==> config.mk <==
export PLATFORM = asap7
export DESIGN_NAME = booth_accumulator
export DESIGN_NICKNAME = d
export VERILOG_FILES = /design/src/rtl/booth_accumulator.sv
export SDC_FILE = /design/constraint.sdc
export NUM_CORES = 1
export LEC_CHECK = 0
export ABC_AREA = 1
export BUFFER_PORTS_ARGS = -buffer_cell BUFx2_ASAP7_75t_R
export CORE_ASPECT_RATIO = 1.2
export CORE_MARGIN = 0.75
export CORE_UTILIZATION = 35
export CORNER = WC
export CTS_CLUSTER_DIAMETER = 50
export DETAILED_ROUTE_END_ITERATION = 12
export MAX_ROUTING_LAYER = M5
export PLACE_DENSITY = 0.63
export SLEW_MARGIN = 10
export SYNTH_ARGS = -nofsm -noshare
export SYNTH_HDL_FRONTEND = slang
export SYNTH_SLANG_ARGS = --single-unit
==> constraint.sdc <==
# times in ps, capacitances in fF
create_clock -name clk -period 1000 [get_ports clk]
set_clock_uncertainty 20 [all_clocks]
set_input_delay 50 -clock clk [delete_from_list [all_inputs] [get_ports clk]]
set_output_delay 50 -clock clk [all_outputs]
set_load 1 [all_outputs]
==> src/rtl/booth_accumulator.sv <==
// Block accumulator behind the booth multiplier: sums BLOCK_LEN signed products
// with saturation and hands the block sum downstream over a valid/ready handshake.
module booth_accumulator #(
    parameter int unsigned N         = 4,
    parameter int unsigned ACC_W     = 12,
    parameter int unsigned BLOCK_LEN = 4
) (
    input  logic               clk,
    input  logic               rst,
    input  logic               clear_i,
    input  logic               in_valid_i,
    output logic               in_ready_o,
    input  logic [2*N-1:0]     product_i,
    output logic               out_valid_o,
    input  logic               out_ready_i,
    output logic [ACC_W-1:0]   sum_o,
    output logic               ovf_o,
    output logic [7:0]         count_o
);

    localparam int unsigned PW     = 2 * N;
    localparam int unsigned WIDE_W = ACC_W + 1;
    localparam logic [7:0]  LAST   = 8'(BLOCK_LEN - 1);

    localparam logic signed [ACC_W-1:0] SUM_MAX = {1'b0, {(ACC_W-1){1'b1}}};
    localparam logic signed [ACC_W-1:0] SUM_MIN = {1'b1, {(ACC_W-1){1'b0}}};

    if (ACC_W < PW + 1) begin : g_acc_w_check
        $error("booth_accumulator: ACC_W must be at least 2*N+1");
    end
    if (BLOCK_LEN < 1 || BLOCK_LEN > 255) begin : g_block_len_check
        $error("booth_accumulator: BLOCK_LEN must be in 1..255");
    end

    typedef enum logic [0:0] {
        ST_ACCUM = 1'b0,
        ST_DONE  = 1'b1
    } state_e;

    state_e                  state_q;
    logic signed [ACC_W-1:0] sum_q;
    logic signed [ACC_W-1:0] sum_d;
    logic [7:0]              count_q;
    logic                    ovf_q;

    logic signed [ACC_W-1:0]  prod_ext_c;
    logic signed [WIDE_W-1:0] wide_c;
    logic                     sat_c;

    // One guard bit above the accumulator; a sign/guard disagreement means overflow.
    always_comb begin
        prod_ext_c = ACC_W'($signed(product_i));
        wide_c     = WIDE_W'(sum_q) + WIDE_W'(prod_ext_c);
        sat_c      = wide_c[ACC_W] ^ wide_c[ACC_W-1];
        sum_d      = wide_c[ACC_W-1:0];
        if (sat_c) begin
            sum_d = wide_c[ACC_W] ? SUM_MIN : SUM_MAX;
        end
    end

    always_ff @(posedge clk) begin
        if (rst || clear_i) begin
            state_q <= ST_ACCUM;
            sum_q   <= '0;
            count_q <= '0;
            ovf_q   <= 1'b0;
        end else begin
            case (state_q)
                ST_ACCUM: begin
                    if (in_valid_i) begin
                        sum_q   <= sum_d;
                        count_q <= count_q + 8'd1;
                        ovf_q   <= ovf_q | sat_c;
                        if (count_q == LAST) begin
                            state_q <= ST_DONE;
                        end
                    end
                end
                ST_DONE: begin
                    // Result held until taken; new block starts only after release.
                    if (out_ready_i) begin
                        state_q <= ST_ACCUM;
                        sum_q   <= '0;
                        count_q <= '0;
                        ovf_q   <= 1'b0;
                    end
                end
                default: begin
                    state_q <= ST_ACCUM;
                end
            endcase
        end
    end

    assign in_ready_o  = (state_q == ST_ACCUM);
    assign out_valid_o = (state_q == ST_DONE);
    assign sum_o       = sum_q;
    assign ovf_o       = ovf_q;
    assign count_o     = count_q;

endmodule
==> metrics.md, run 1 <==
| Metric | Value |
|---|---|
| Resize count post-CTS | 0 |
| Path type of the worst min-delay path | in2reg |
| Total via count in the routed design | 1688 |
| Multi-input gate area | 14.9 um2 |
| Number of synthesized register bits | 22 |
| Number of buffers added for setup after CTS | 0 |
| Maximum fanout encountered on the critical timing path | 7 |
| Post-CTS clock slew at the launch and capture registers of the worst setup and hold paths | 61 ps |
| Register cell area after layout | 6.42 um2 |
| WP data required | 1027 ps |
| CTS tree | done |
| Gate count of the mapped netlist | 201 |
| Final-stage net count | 250 |
| Register area share after synthesis | 0.269 |
| Peak per-stage delay on the critical path | 106 ps |
| Yosys top cell area share | 0.269 |
| TritonCTS sink count | 22 |
| Primary FF master, synth | DFFHQNx1_ASAP7_75t_R |
| Die Outline Area | 95.1 um2 |
| Proportion of synthesized flip-flops having asynchronous set or reset | 0 |
| Area after DPL | 27.6 um2 |
| Grt ovf | 0 |
| Area of the core | 66.9 um2 |
| Final number of setup-violating endpoints | 0 |
| RSZ-0062 raised after global routing | no |
| Commonest cells after routing, fill and taps aside | BUFx2_ASAP7_75t_R (38), INVx1_ASAP7_75t_R (31), NAND2x1_ASAP7_75t_R (24) |
| DR pass1 iterations | 2 |
| Count of hold buffers inserted by post-cts repair | 0 |
| I/O Pins | 36 |
| Die Y | 10.5 um |
| Most common cell after layout, fill and taps aside | BUFx2_ASAP7_75t_R |
| Max capacitance violation total | 0 |
| Nets in the synthesized netlist | 217 |
| Maximum root-to-sink buffer count | 2 |
| Fin crit period | 772 ps |
| Post-DP HPWL | 340 um |
| Power per standard cell area | 1700 nW/um2 |
| Cell row count | 33 |
| Routed length per instance | 1.43 um |
| Kind of start point of the critical path | register |
| Worst rel slew slack | 0.250 |
| Period Utilization, post-route | 0.772 |
| Total clock buffers created by CTS | 3 |
| Post-detailed-route DRC marker count | 0 |
| Transition at the pin with the smallest max-transition slack | 240 ps |
| Layout cell share with drive strength beyond 1 | 0.353 |
| Pin count of the biggest net entering global routing | 15 |
| Endpoints failing hold | 0 |
| Path type of the worst setup path | reg2reg |
| CTS H-tree lvls | 1 |
| Total wire length | 427 um |
| Wire length of the first global-routing pass | 716 um |
| Number of buffers added on ports | 35 |
| Clk root buf | BUFx2_ASAP7_75t_R |
| Initial core utilization | 0.356 |
| Synth cell types | 31 |
| Worst-case vdd ir drop | 0.429 mV |
| Final design instance area without fill | 27.8 um2 |
| Overall fraction of global-route tracks in use | 0.0763 |
| Netlist area before placement | 23.8 um2 |
| Global placer's final weighted congestion | 0.581 |
| Data arrival time at the worst-slack endpoint | 800 ps |
| Ordered list of cells on the worst path | INVx1 > AND2x2 > FAx1 > INVx1 > FAx1 > NOR3x1 > OAI21x1 > OAI21x1 > AO32x1 > FAx1 > NAND2x1 > AND2x4 > OAI21x1 > AO21x1 > AOI21x1 |
| Cell types occupying the most area after synthesis | DFFHQNx1_ASAP7_75t_R (27%), NAND2x1_ASAP7_75t_R (8.8%), AOI21x1_ASAP7_75t_R (8.3%) |
| Type of element capturing the critical path | register |
| Total number of yosys warnings | 1 |
| Biggest area consumer among synthesized cells | DFFHQNx1_ASAP7_75t_R |
| Outcome | completed |
| Worst-path cell with the longest stage delay | FAx1_ASAP7_75t_R |
| Achievable frequency | 1290 MHz |
| Die width | 9.03 um |
| Number of nets with antenna violations after detailed routing | 0 |
| Synth-to-Final Area Change | 16.8% |
| Final max-slew violation count | 0 |
| Fill cells | 379 |
| Leakage power figure | 335 nW |
| First DRT Iteration DRCs | 6 |
| Clock network latency to the later pin of the worst-skew pair | 73 ps |
| Final sum of negative setup slack | 0 ps |
| Antenna diode count | 0 |
| Via count of the first global-routing pass | 1706 |
| Number of vias per cell after detailed routing | 5.66 |
| Post-synthesis average cell area | 0.118 um2 |
## state kept, by name (all words and copies together) (netlist names)
register and count:
ovf_o 1, out_valid_o 1, sum_o 12, count_o 8
## worst max-delay path, delay by kind of cell (launching register included)
family                     cells  cell delay (ps)
DFF                            1               92
and+or+nand+nor                4              191
AOI/OAI and AO/OA              6              189
adders and majority gates      3              189
buffers and inverters          2               64
## path summary, 6_finish.rpt
path | startpoint | endpoint | slack (ps) | depth (start not counted)
worst max-delay path | sum_o[0]$_SDFFE_PP0P_ | sum_o[6]$_SDFFE_PP0P_ | 228 | 15
worst min-delay path | product_i[0] | sum_o[0]$_SDFFE_PP0P_ | 6 | 4
worst max register to register | sum_o[0]$_SDFFE_PP0P_ | sum_o[6]$_SDFFE_PP0P_ | 228 | 15
worst min register to register | ovf_o$_SDFFE_PP0P_ | ovf_o$_SDFFE_PP0P_ | 61 | 1
## through the flow
| stage | setup slack (ps) | instances | utilization | hold slack, ps | power, mW |
|---|---|---|---|---|---|
| 6_report | 228 | 298 | 0.416 | 6.33 | 0.0472 |
| 5_1_grt | 196 | 298 | 0.416 | 4.43 | 0.0491 |
| 4_1_cts | 226 | 298 | 0.416 | 6.41 | 0.0476 |
| 3_5_place_dp | 239 | 295 | 0.412 | 59.7 | 0.0394 |
| 3_3_place_gp | 248 | 295 | 0.412 | 59.1 | 0.0394 |
| 2_1_floorplan | 253 | 201 | - | 56.3 | 0.0368 |
## layout make-up
| cell class | instances | area share |
|---|---|---|
| inverter | 38 | 0.0655 |
| multi-input combinational | 134 | 0.535 |
| sequential | 22 | 0.231 |
| tap | 66 | 0.0692 |
| clock buffer | 3 | 0.00787 |
| timing repair buffer | 35 | 0.0918 |
## cells in the mapped netlist (3+ instances only)
cell type / count
FAx1_ASAP7_75t_R: 3
BUFx2_ASAP7_75t_R: 6
DFFHQNx1_ASAP7_75t_R: 22
AND2x2_ASAP7_75t_R: 9
AO21x1_ASAP7_75t_R: 4
XOR2x2_ASAP7_75t_R: 6
NAND2x1_ASAP7_75t_R: 24
OR3x1_ASAP7_75t_R: 4
OA211x2_ASAP7_75t_R: 5
NOR2x1_ASAP7_75t_R: 12
AND3x1_ASAP7_75t_R: 3
OR4x1_ASAP7_75t_R: 3
INVx1_ASAP7_75t_R: 31
OAI21x1_ASAP7_75t_R: 16
INVx3_ASAP7_75t_R: 4
INVx2_ASAP7_75t_R: 3
OA21x2_ASAP7_75t_R: 11
AOI21x1_ASAP7_75t_R: 17
## where the power goes
group	internal (mW)	switching, mW
clock network	0.00244	0.00631
registers	0.0215	0.000766
logic	0.00687	0.00900
total	0.0308	0.0161
## cell families after synthesis
family          synth area share
flops                      0.269
xor+xnor                  0.0686
buf+inv                    0.106
simple gates               0.246
compound gates             0.284
fa+ha+maj                 0.0257
## metal layers
metal,routed length [um],track usage,vias up
M5,15,0.0167,0
M3,218,0.124,62
M6,0,-,0
M2,172,0.129,906
M1,-,-,699
M4,21,0.0125,21
M7,0,-,-
(Power assumes the default switching activity.)
==> inputs of run 2 (changes only) <==
--- a/config.mk
+++ b/config.mk
@@ -14,7 +14,7 @@
 export CTS_CLUSTER_DIAMETER = 50
 export DETAILED_ROUTE_END_ITERATION = 12
 export MAX_ROUTING_LAYER = M5
-export PLACE_DENSITY = 0.63
+export PLACE_DENSITY = 0.65
 export SLEW_MARGIN = 10
 export SYNTH_ARGS = -nofsm -noshare
 export SYNTH_HDL_FRONTEND = slang
==> constraint.sdc (replaced) <==
# times in ps, capacitances in fF
create_clock -name clk -period 690 [get_ports clk]
set_clock_uncertainty 20 [all_clocks]
set_input_delay 34.5 -clock clk [delete_from_list [all_inputs] [get_ports clk]]
set_output_delay 34.5 -clock clk [all_outputs]
set_load 1 [all_outputs]
==> metrics.md, run 2 (synthesized netlist as in run 1, its figures left out) <==
| Metric | Value |
|---|---|
| Outcome | finished, violations left (was completed) |
| Failing checks | setup timing |
| Wire length on M3 | 227 um (was 218 um) |
| Cell Count Post-Placement | 306 (was 295) |
| Period Utilization, post-route | 1.02 (was 0.772) |
| Final max-slew violation count | 0 (unchanged) |
| RSZ-0062 raised after global routing | yes (was no) |
| Final sum of negative setup slack | -46.9 ps (was 0 ps) |
| Total wire length | 444 um (was 427 um) |
| Number of vias per cell after detailed routing | 5.57 (was 5.66) |
| Total clock buffers created by CTS | 3 (unchanged) |
| Fill cells | 370 (was 379) |
| Multi-input gate area | 15.3 um2 (was 14.9 um2) |
| Worst-case vdd ir drop | 0.639 mV (was 0.429 mV) |
| Pre-CTS worst setup slack | -48.0 ps (was 239 ps) |
| Power per standard cell area | 2410 nW/um2 (was 1700 nW/um2) |
| Kind of start point of the critical path | register (unchanged) |
| M2 routed wirelength after detailed routing | 176 um (was 172 um) |
| Most common cell after layout, fill and taps aside | BUFx2_ASAP7_75t_R (unchanged) |
| Leakage power figure | 381 nW (was 335 nW) |
| Worst rel slew slack | 0.253 (was 0.250) |
| Antenna diode count | 0 (unchanged) |
| First DRT Iteration DRCs | 19 (was 6) |
| Clk root buf | BUFx2_ASAP7_75t_R (unchanged) |
| Total via count in the routed design | 1793 (was 1688) |
| Area of the core | 66.9 um2 (unchanged) |
| TritonCTS sink count | 22 (unchanged) |
| Path type of the worst setup path | reg2reg (unchanged) |
| Register cell area after layout | 6.42 um2 (unchanged) |
| Path type of the worst min-delay path | in2reg (unchanged) |
| Wire length of the first global-routing pass | 751 um (was 716 um) |
| Type of element capturing the critical path | register (unchanged) |
| Sum of M4 wire segment lengths after detailed routing | 24 um (was 21 um) |
| Grt ovf | 0 (unchanged) |
| Die width | 9.03 um (unchanged) |
| Final-stage net count | 274 (was 250) |
| Critical R2R Launch | sum_o[0]$_SDFFE_PP0P_ (unchanged) |
| Overall fraction of global-route tracks in use | 0.0786 (was 0.0763) |
| Hold Crit Start | rst (was product_i[0]) |
| Die Y | 10.5 um (unchanged) |
| Post-DP HPWL | 349 um (was 340 um) |
| WP data required | 715 ps (was 1027 ps) |
| Clock network latency to the later pin of the worst-skew pair | 72 ps (was 73 ps) |
| Synth-to-Final Area Change | 26.7% (was 16.8%) |
| Via count of the first global-routing pass | 1801 (was 1706) |
| Data arrival time at the worst-slack endpoint | 726 ps (was 800 ps) |
| CTS H-tree lvls | 1 (unchanged) |
| Maximum fanout encountered on the critical timing path | 3 (was 7) |
| Final number of setup-violating endpoints | 7 (was 0) |
| CTS tree | done (unchanged) |
| Layout cell share with drive strength beyond 1 | 0.445 (was 0.353) |
| Commonest cells after routing, fill and taps aside | BUFx2_ASAP7_75t_R (58), INVx1_ASAP7_75t_R (29), DFFHQNx1_ASAP7_75t_R (22) (was BUFx2_ASAP7_75t_R (38), INVx1_ASAP7_75t_R (31), NAND2x1_ASAP7_75t_R (24)) |
| Pin count of the biggest net entering global routing | 15 (unchanged) |
| Flip-flop count of the largest register, all copies and words added | 12 (unchanged) |
| Max capacitance violation total | 0 (unchanged) |
| I/O Pins | 36 (unchanged) |
| Post-detailed-route DRC marker count | 0 (unchanged) |
| Cell row count | 33 (unchanged) |
| Worst Slack Setup Final | -11.1 ps (was 228 ps) |
| Number of nets with antenna violations after detailed routing | 0 (unchanged) |
| Initial core utilization | 0.356 (unchanged) |
| DR pass1 iterations | 3 (was 2) |
| Number of buffers added on ports | 35 (unchanged) |
| Final Instance Count excl. Fillers | 322 (was 298) |
| Global placer's final weighted congestion | 0.563 (was 0.581) |
| Endpoints failing hold | 0 (unchanged) |
| Post-CTS clock slew at the launch and capture registers of the worst setup and hold paths | 61 ps (about the same) |
| Routed length per instance | 1.38 um (was 1.43 um) |
| Startpoint of the worst setup timing path | sum_o[0]$_SDFFE_PP0P_ (unchanged) |
| Die Outline Area | 95.1 um2 (unchanged) |
| Transition at the pin with the smallest max-transition slack | 239 ps (was 240 ps) |
| Fin crit period | 701 ps (was 772 ps) |
| Achievable frequency | 1430 MHz (was 1290 MHz) |
| Maximum root-to-sink buffer count | 2 (unchanged) |
[run 2: cell count changes in the layout (fill, tap and decap cells not counted)]
cell	change
AND2x2_ASAP7_75t_R	-1
AND2x4_ASAP7_75t_R	+1
BUFx2_ASAP7_75t_R	+20
BUFx3_ASAP7_75t_R	+2
BUFx6f_ASAP7_75t_R	+2
INVx1_ASAP7_75t_R	-2
INVx2_ASAP7_75t_R	+2
NAND2x1_ASAP7_75t_R	-5
NAND2x2_ASAP7_75t_R	+5
NOR2x1_ASAP7_75t_R	-1
NOR2x2_ASAP7_75t_R	+1
[run 2: routing by layer]
metal	part of all wire	vias up	GRT usage
M1	-	747	-
M6	0	0	-
M7	0	-	-
M5	0.036	0	0.0153
M3	0.51	62	0.129
M2	0.40	963	0.132
M4	0.054	21	0.0143
[run 2: worst paths after layout]
| check | to | slack, ps | depth (start not counted) |
|---|---|---|---|
| worst max-delay path | sum_o[6]$_SDFFE_PP0P_ | -11 | 16 |
| worst min-delay path | count_o[4]$_SDFFE_PP0P_ | 14 | 3 |
| worst max register to register | sum_o[6]$_SDFFE_PP0P_ | -11 | 16 |
| worst min register to register | ovf_o$_SDFFE_PP0P_ | 61 | 1 |
[run 2: repair_timing]
action,CTS,global route
resized for setup,0,8
setup buffers,4,5
hold endpoints to repair,5,0
setup endpoints to repair,12,12
pin swaps,13,7
hold buffers,4,0
[run 2: per-stage QoR]
step	power, mW	cell area, um2	hold slack [ps]	util
floorplan	0.0533	23.9	48.2	-
global placement	0.0585	28.6	59.1	0.427
detailed placement	0.0585	28.6	59.3	0.427
CTS	0.0710	29.4	13.0	0.439
global route	0.0755	30.2	14.1	0.451
finish	0.0726	30.2	14.3	0.451
[run 2: final cells by class]
cell class              count  share of cell area
well taps                  66              0.0638
clock buffers               3             0.00725
multi-input cells         134               0.507
repair buffers             59               0.148
flip-flops and latches     22               0.213
inverters                  38              0.0614
[run 2: where the power goes]
part	internal (mW)	switching (mW)	total [mW]
Combinational	0.0129	0.0146	0.0279
Sequential	0.0311	0.00113	0.0323
Clock	0.00354	0.00884	0.0124
[run 2: worst max-delay path, cell delays in order, from the launching register on]
cell and delay [ps]:
DFFHQNx1_ASAP7_75t_R 96, INVx2_ASAP7_75t_R 18, AND2x4_ASAP7_75t_R 31, FAx1_ASAP7_75t_R 29, INVx1_ASAP7_75t_R 30, FAx1_ASAP7_75t_R 51, NOR3x1_ASAP7_75t_R 41, OAI21x1_ASAP7_75t_R 30
OAI21x1_ASAP7_75t_R 21, AO32x1_ASAP7_75t_R 52, FAx1_ASAP7_75t_R 79, BUFx3_ASAP7_75t_R 43, NAND2x2_ASAP7_75t_R 25, AND2x4_ASAP7_75t_R 36, OAI21x1_ASAP7_75t_R 17, AO21x1_ASAP7_75t_R 37
AOI21x1_ASAP7_75t_R 18
==> inputs of run 3 (changes only) <==
--- a/config.mk
+++ b/config.mk
@@ -11,8 +11,8 @@
 export CORE_MARGIN = 0.75
 export CORE_UTILIZATION = 35
 export CORNER = WC
-export CTS_CLUSTER_DIAMETER = 50
 export DETAILED_ROUTE_END_ITERATION = 12
+export GPL_TIMING_DRIVEN = 0
 export MAX_ROUTING_LAYER = M5
 export PLACE_DENSITY = 0.65
 export SLEW_MARGIN = 10
==> metrics.md, run 3 (synthesized netlist as in run 1, its figures left out) <==
| Metric | Value |
|---|---|
| Cell family with most CP delay | compound AO/OA/AOI/OAI gates (unchanged) |
| Routed length per instance | 1.34 um (was 1.38 um) |
| Final-stage net count | 273 (was 274) |
| Path type of the worst min-delay path | in2reg (unchanged) |
| Final number of setup-violating endpoints | 11 (was 7) |
| Number of vias per cell after detailed routing | 5.52 (was 5.57) |
| Cell row count | 33 (unchanged) |
| Overall fraction of global-route tracks in use | 0.0781 (was 0.0786) |
| Power per standard cell area | 2460 nW/um2 (was 2410 nW/um2) |
| Maximum root-to-sink buffer count | 2 (unchanged) |
| WP data required | 721 ps (was 715 ps) |
| Switching Fraction | 0.330 (was 0.339) |
| CTS H-tree lvls | 1 (unchanged) |
| Post-detailed-route DRC marker count | 0 (unchanged) |
| Antenna diode count | 0 (unchanged) |
| I/O Pins | 36 (unchanged) |
| Total wire length | 430 um (was 444 um) |
| Grt ovf | 0 (unchanged) |
| Internal power | 0.0494 mW (was 0.0476 mW) |
| Peak per-stage delay on the critical path | 97 ps (was 96 ps) |
| DR pass1 iterations | 2 (was 3) |
| Most common cell after layout, fill and taps aside | BUFx2_ASAP7_75t_R (unchanged) |
| Max capacitance violation total | 0 (unchanged) |
| First DRT Iteration DRCs | 19 (unchanged) |
| Total clock buffers created by CTS | 3 (unchanged) |
| Clock network latency to the later pin of the worst-skew pair | 72 ps (about the same) |
| Final sum of negative setup slack | -113 ps (was -46.9 ps) |
| Commonest cells after routing, fill and taps aside | BUFx2_ASAP7_75t_R (55), INVx1_ASAP7_75t_R (29), NAND2x1_ASAP7_75t_R (23) (was BUFx2_ASAP7_75t_R (58), INVx1_ASAP7_75t_R (29), DFFHQNx1_ASAP7_75t_R (22)) |
| Fin crit period | 708 ps (was 701 ps) |
| Final max-slew violation count | 0 (unchanged) |
| Failing checks | setup timing (unchanged) |
| Post-CTS clock slew at the launch and capture registers of the worst setup and hold paths | 61 ps (about the same) |
| Final core occ | 0.451 (about the same) |
| Hold_ws | 10.9 ps (was 14.3 ps) |
| Worst rel slew slack | 0.680 (was 0.253) |
| TritonCTS sink count | 22 (unchanged) |
| Die Y | 10.5 um (unchanged) |
| Synth-to-Final Area Change | 26.8% (was 26.7%) |
| Switching pwr | 0.0245 mW (was 0.0246 mW) |
| Via count of the first global-routing pass | 1822 (was 1801) |
| Number of nets with antenna violations after detailed routing | 0 (unchanged) |
| Initial core utilization | 0.356 (unchanged) |
| Die Outline Area | 95.1 um2 (unchanged) |
| Post-DP HPWL | 339 um (was 349 um) |
| Number of buffers and inverters on the critical path | 3 (unchanged) |
| Worst Slack Setup Final | -17.6 ps (was -11.1 ps) |
| Period Utilization, post-route | 1.03 (was 1.02) |
| Global placer's final weighted congestion | 0.580 (was 0.563) |
| Ordered list of cells on the worst path | INVx2 > AND2x4 > FAx1 > INVx1 > FAx1 > NOR3x1 > OAI21x1 > OAI21x1 > AO32x1 > FAx1 > BUFx3 > NAND2x2 > AND2x4 > OAI21x1 > AO21x1 > AOI21x1 (unchanged) |
| Part of the power in registers | 0.436 (was 0.445) |
| Die width | 9.03 um (unchanged) |
| Flip-flop count of the largest register, all copies and words added | 12 (unchanged) |
| Endpoints failing hold | 0 (unchanged) |
| Total via count in the routed design | 1777 (was 1793) |
| Area after DPL | 28.3 um2 (was 28.6 um2) |
| Area of the core | 66.9 um2 (unchanged) |
| Clk root buf | BUFx2_ASAP7_75t_R (unchanged) |
| Kind of start point of the critical path | register (unchanged) |
| Leakage power figure | 385 nW (was 381 nW) |
| Path type of the worst setup path | reg2reg (unchanged) |
| Type of element capturing the critical path | register (unchanged) |
| Transition at the pin with the smallest max-transition slack | 103 ps (was 239 ps) |
| Pin count of the biggest net entering global routing | 13 (was 15) |
| Fill cells | 362 (was 370) |
| Outcome | finished, violations left (unchanged) |
| RSZ-0062 raised after global routing | yes (unchanged) |
| Maximum fanout encountered on the critical timing path | 3 (unchanged) |
| Clock power share | 0.200 (was 0.170) |
| Final design instance area without fill | 30.2 um2 (about the same) |
| Worst-path cell with the longest stage delay | DFFHQNx1_ASAP7_75t_R (unchanged) |
| Combinational share of power | 0.364 (was 0.384) |
| Number of buffers added on ports | 34 (was 35) |
| Layout cell share with drive strength beyond 1 | 0.430 (was 0.445) |
| Worst-case vdd ir drop | 0.712 mV (was 0.639 mV) |
| CTS tree | done (unchanged) |
| Data arrival time at the worst-slack endpoint | 738 ps (was 726 ps) |
| Wire length of the first global-routing pass | 745 um (was 751 um) |
| Achievable frequency | 1410 MHz (was 1430 MHz) |
[run 3: cell count changes in the layout (fill, tap and decap cells not counted)]
cell,delta
INVx3_ASAP7_75t_R,+1
BUFx12f_ASAP7_75t_R,+1
BUFx3_ASAP7_75t_R,+1
NAND2x2_ASAP7_75t_R,-4
BUFx2_ASAP7_75t_R,-3
BUFx4f_ASAP7_75t_R,+1
INVx2_ASAP7_75t_R,-1
NAND2x1_ASAP7_75t_R,+4
[run 3: path summary, 6_finish.rpt]
check                             start               endpoint  slack (ps)  depth (start not counted)
hold / removal                      rst  sum_o[1]$_SDFFE_PP0P_          11                          4
setup / recovery  sum_o[0]$_SDFFE_PP0P_  sum_o[6]$_SDFFE_PP0P_         -18                         16
setup reg to reg  sum_o[0]$_SDFFE_PP0P_  sum_o[6]$_SDFFE_PP0P_         -18                         16
hold reg to reg      ovf_o$_SDFFE_PP0P_     ovf_o$_SDFFE_PP0P_          59                          1
[run 3: cell type report]
type,instances,area (um2),share of cell area
multi-input combinational,134,15.0,0.498
sequential,22,6.42,0.212
timing repair buffer,52,3.98,0.132
inverter,38,1.87,0.0618
buffer,6,0.627,0.0208
clock buffer,4,0.335,0.0111
tap,66,1.92,0.0637
[run 3: power by group through the flow]
stage | logic [mW] | registers, mW | clock network (mW)
4_1_cts | 0.0267 | 0.0324 | 0.0152
3_5_place_dp | 0.0240 | 0.0336 | 0
3_3_place_gp | 0.0239 | 0.0336 | 0
5_1_grt | 0.0286 | 0.0325 | 0.0159
6_report | 0.0271 | 0.0324 | 0.0149
2_1_floorplan | 0.0198 | 0.0335 | 0
[run 3: timing repair]
action	in CTS	in global routing
endpoints found under the hold margin	6	0
setup endpoints to repair	12	12
pin swaps	10	1
resized for setup	2	4
hold buffers	4	0
setup buffers	12	2
[run 3: per-layer routing]
layer	global-route usage	wire, um	up-vias	share of wire
M6	-	0	0	0
M2	0.128	167	947	0.39
M3	0.126	223	62	0.52
M4	0.0143	22	22	0.051
M5	0.0207	17	0	0.040
M7	-	0	-	0
M1	-	-	746	-
[run 3: stage by stage]
step,setup WS [ps],instances,total power [mW]
2_1_floorplan,-56.7,201,0.0533
3_3_place_gp,-105,301,0.0576
3_5_place_dp,-109,301,0.0576
4_1_cts,-3.14,320,0.0742
5_1_grt,-42.0,322,0.0769
6_report,-17.6,322,0.0743
[run 3: tightest hold or removal path: cells and delay by family]
kind,cells,cell delay [ps]
AND/OR/NAND/NOR,1,24
buffers and inverters,2,53
AO/OA/AOI/OAI,1,22
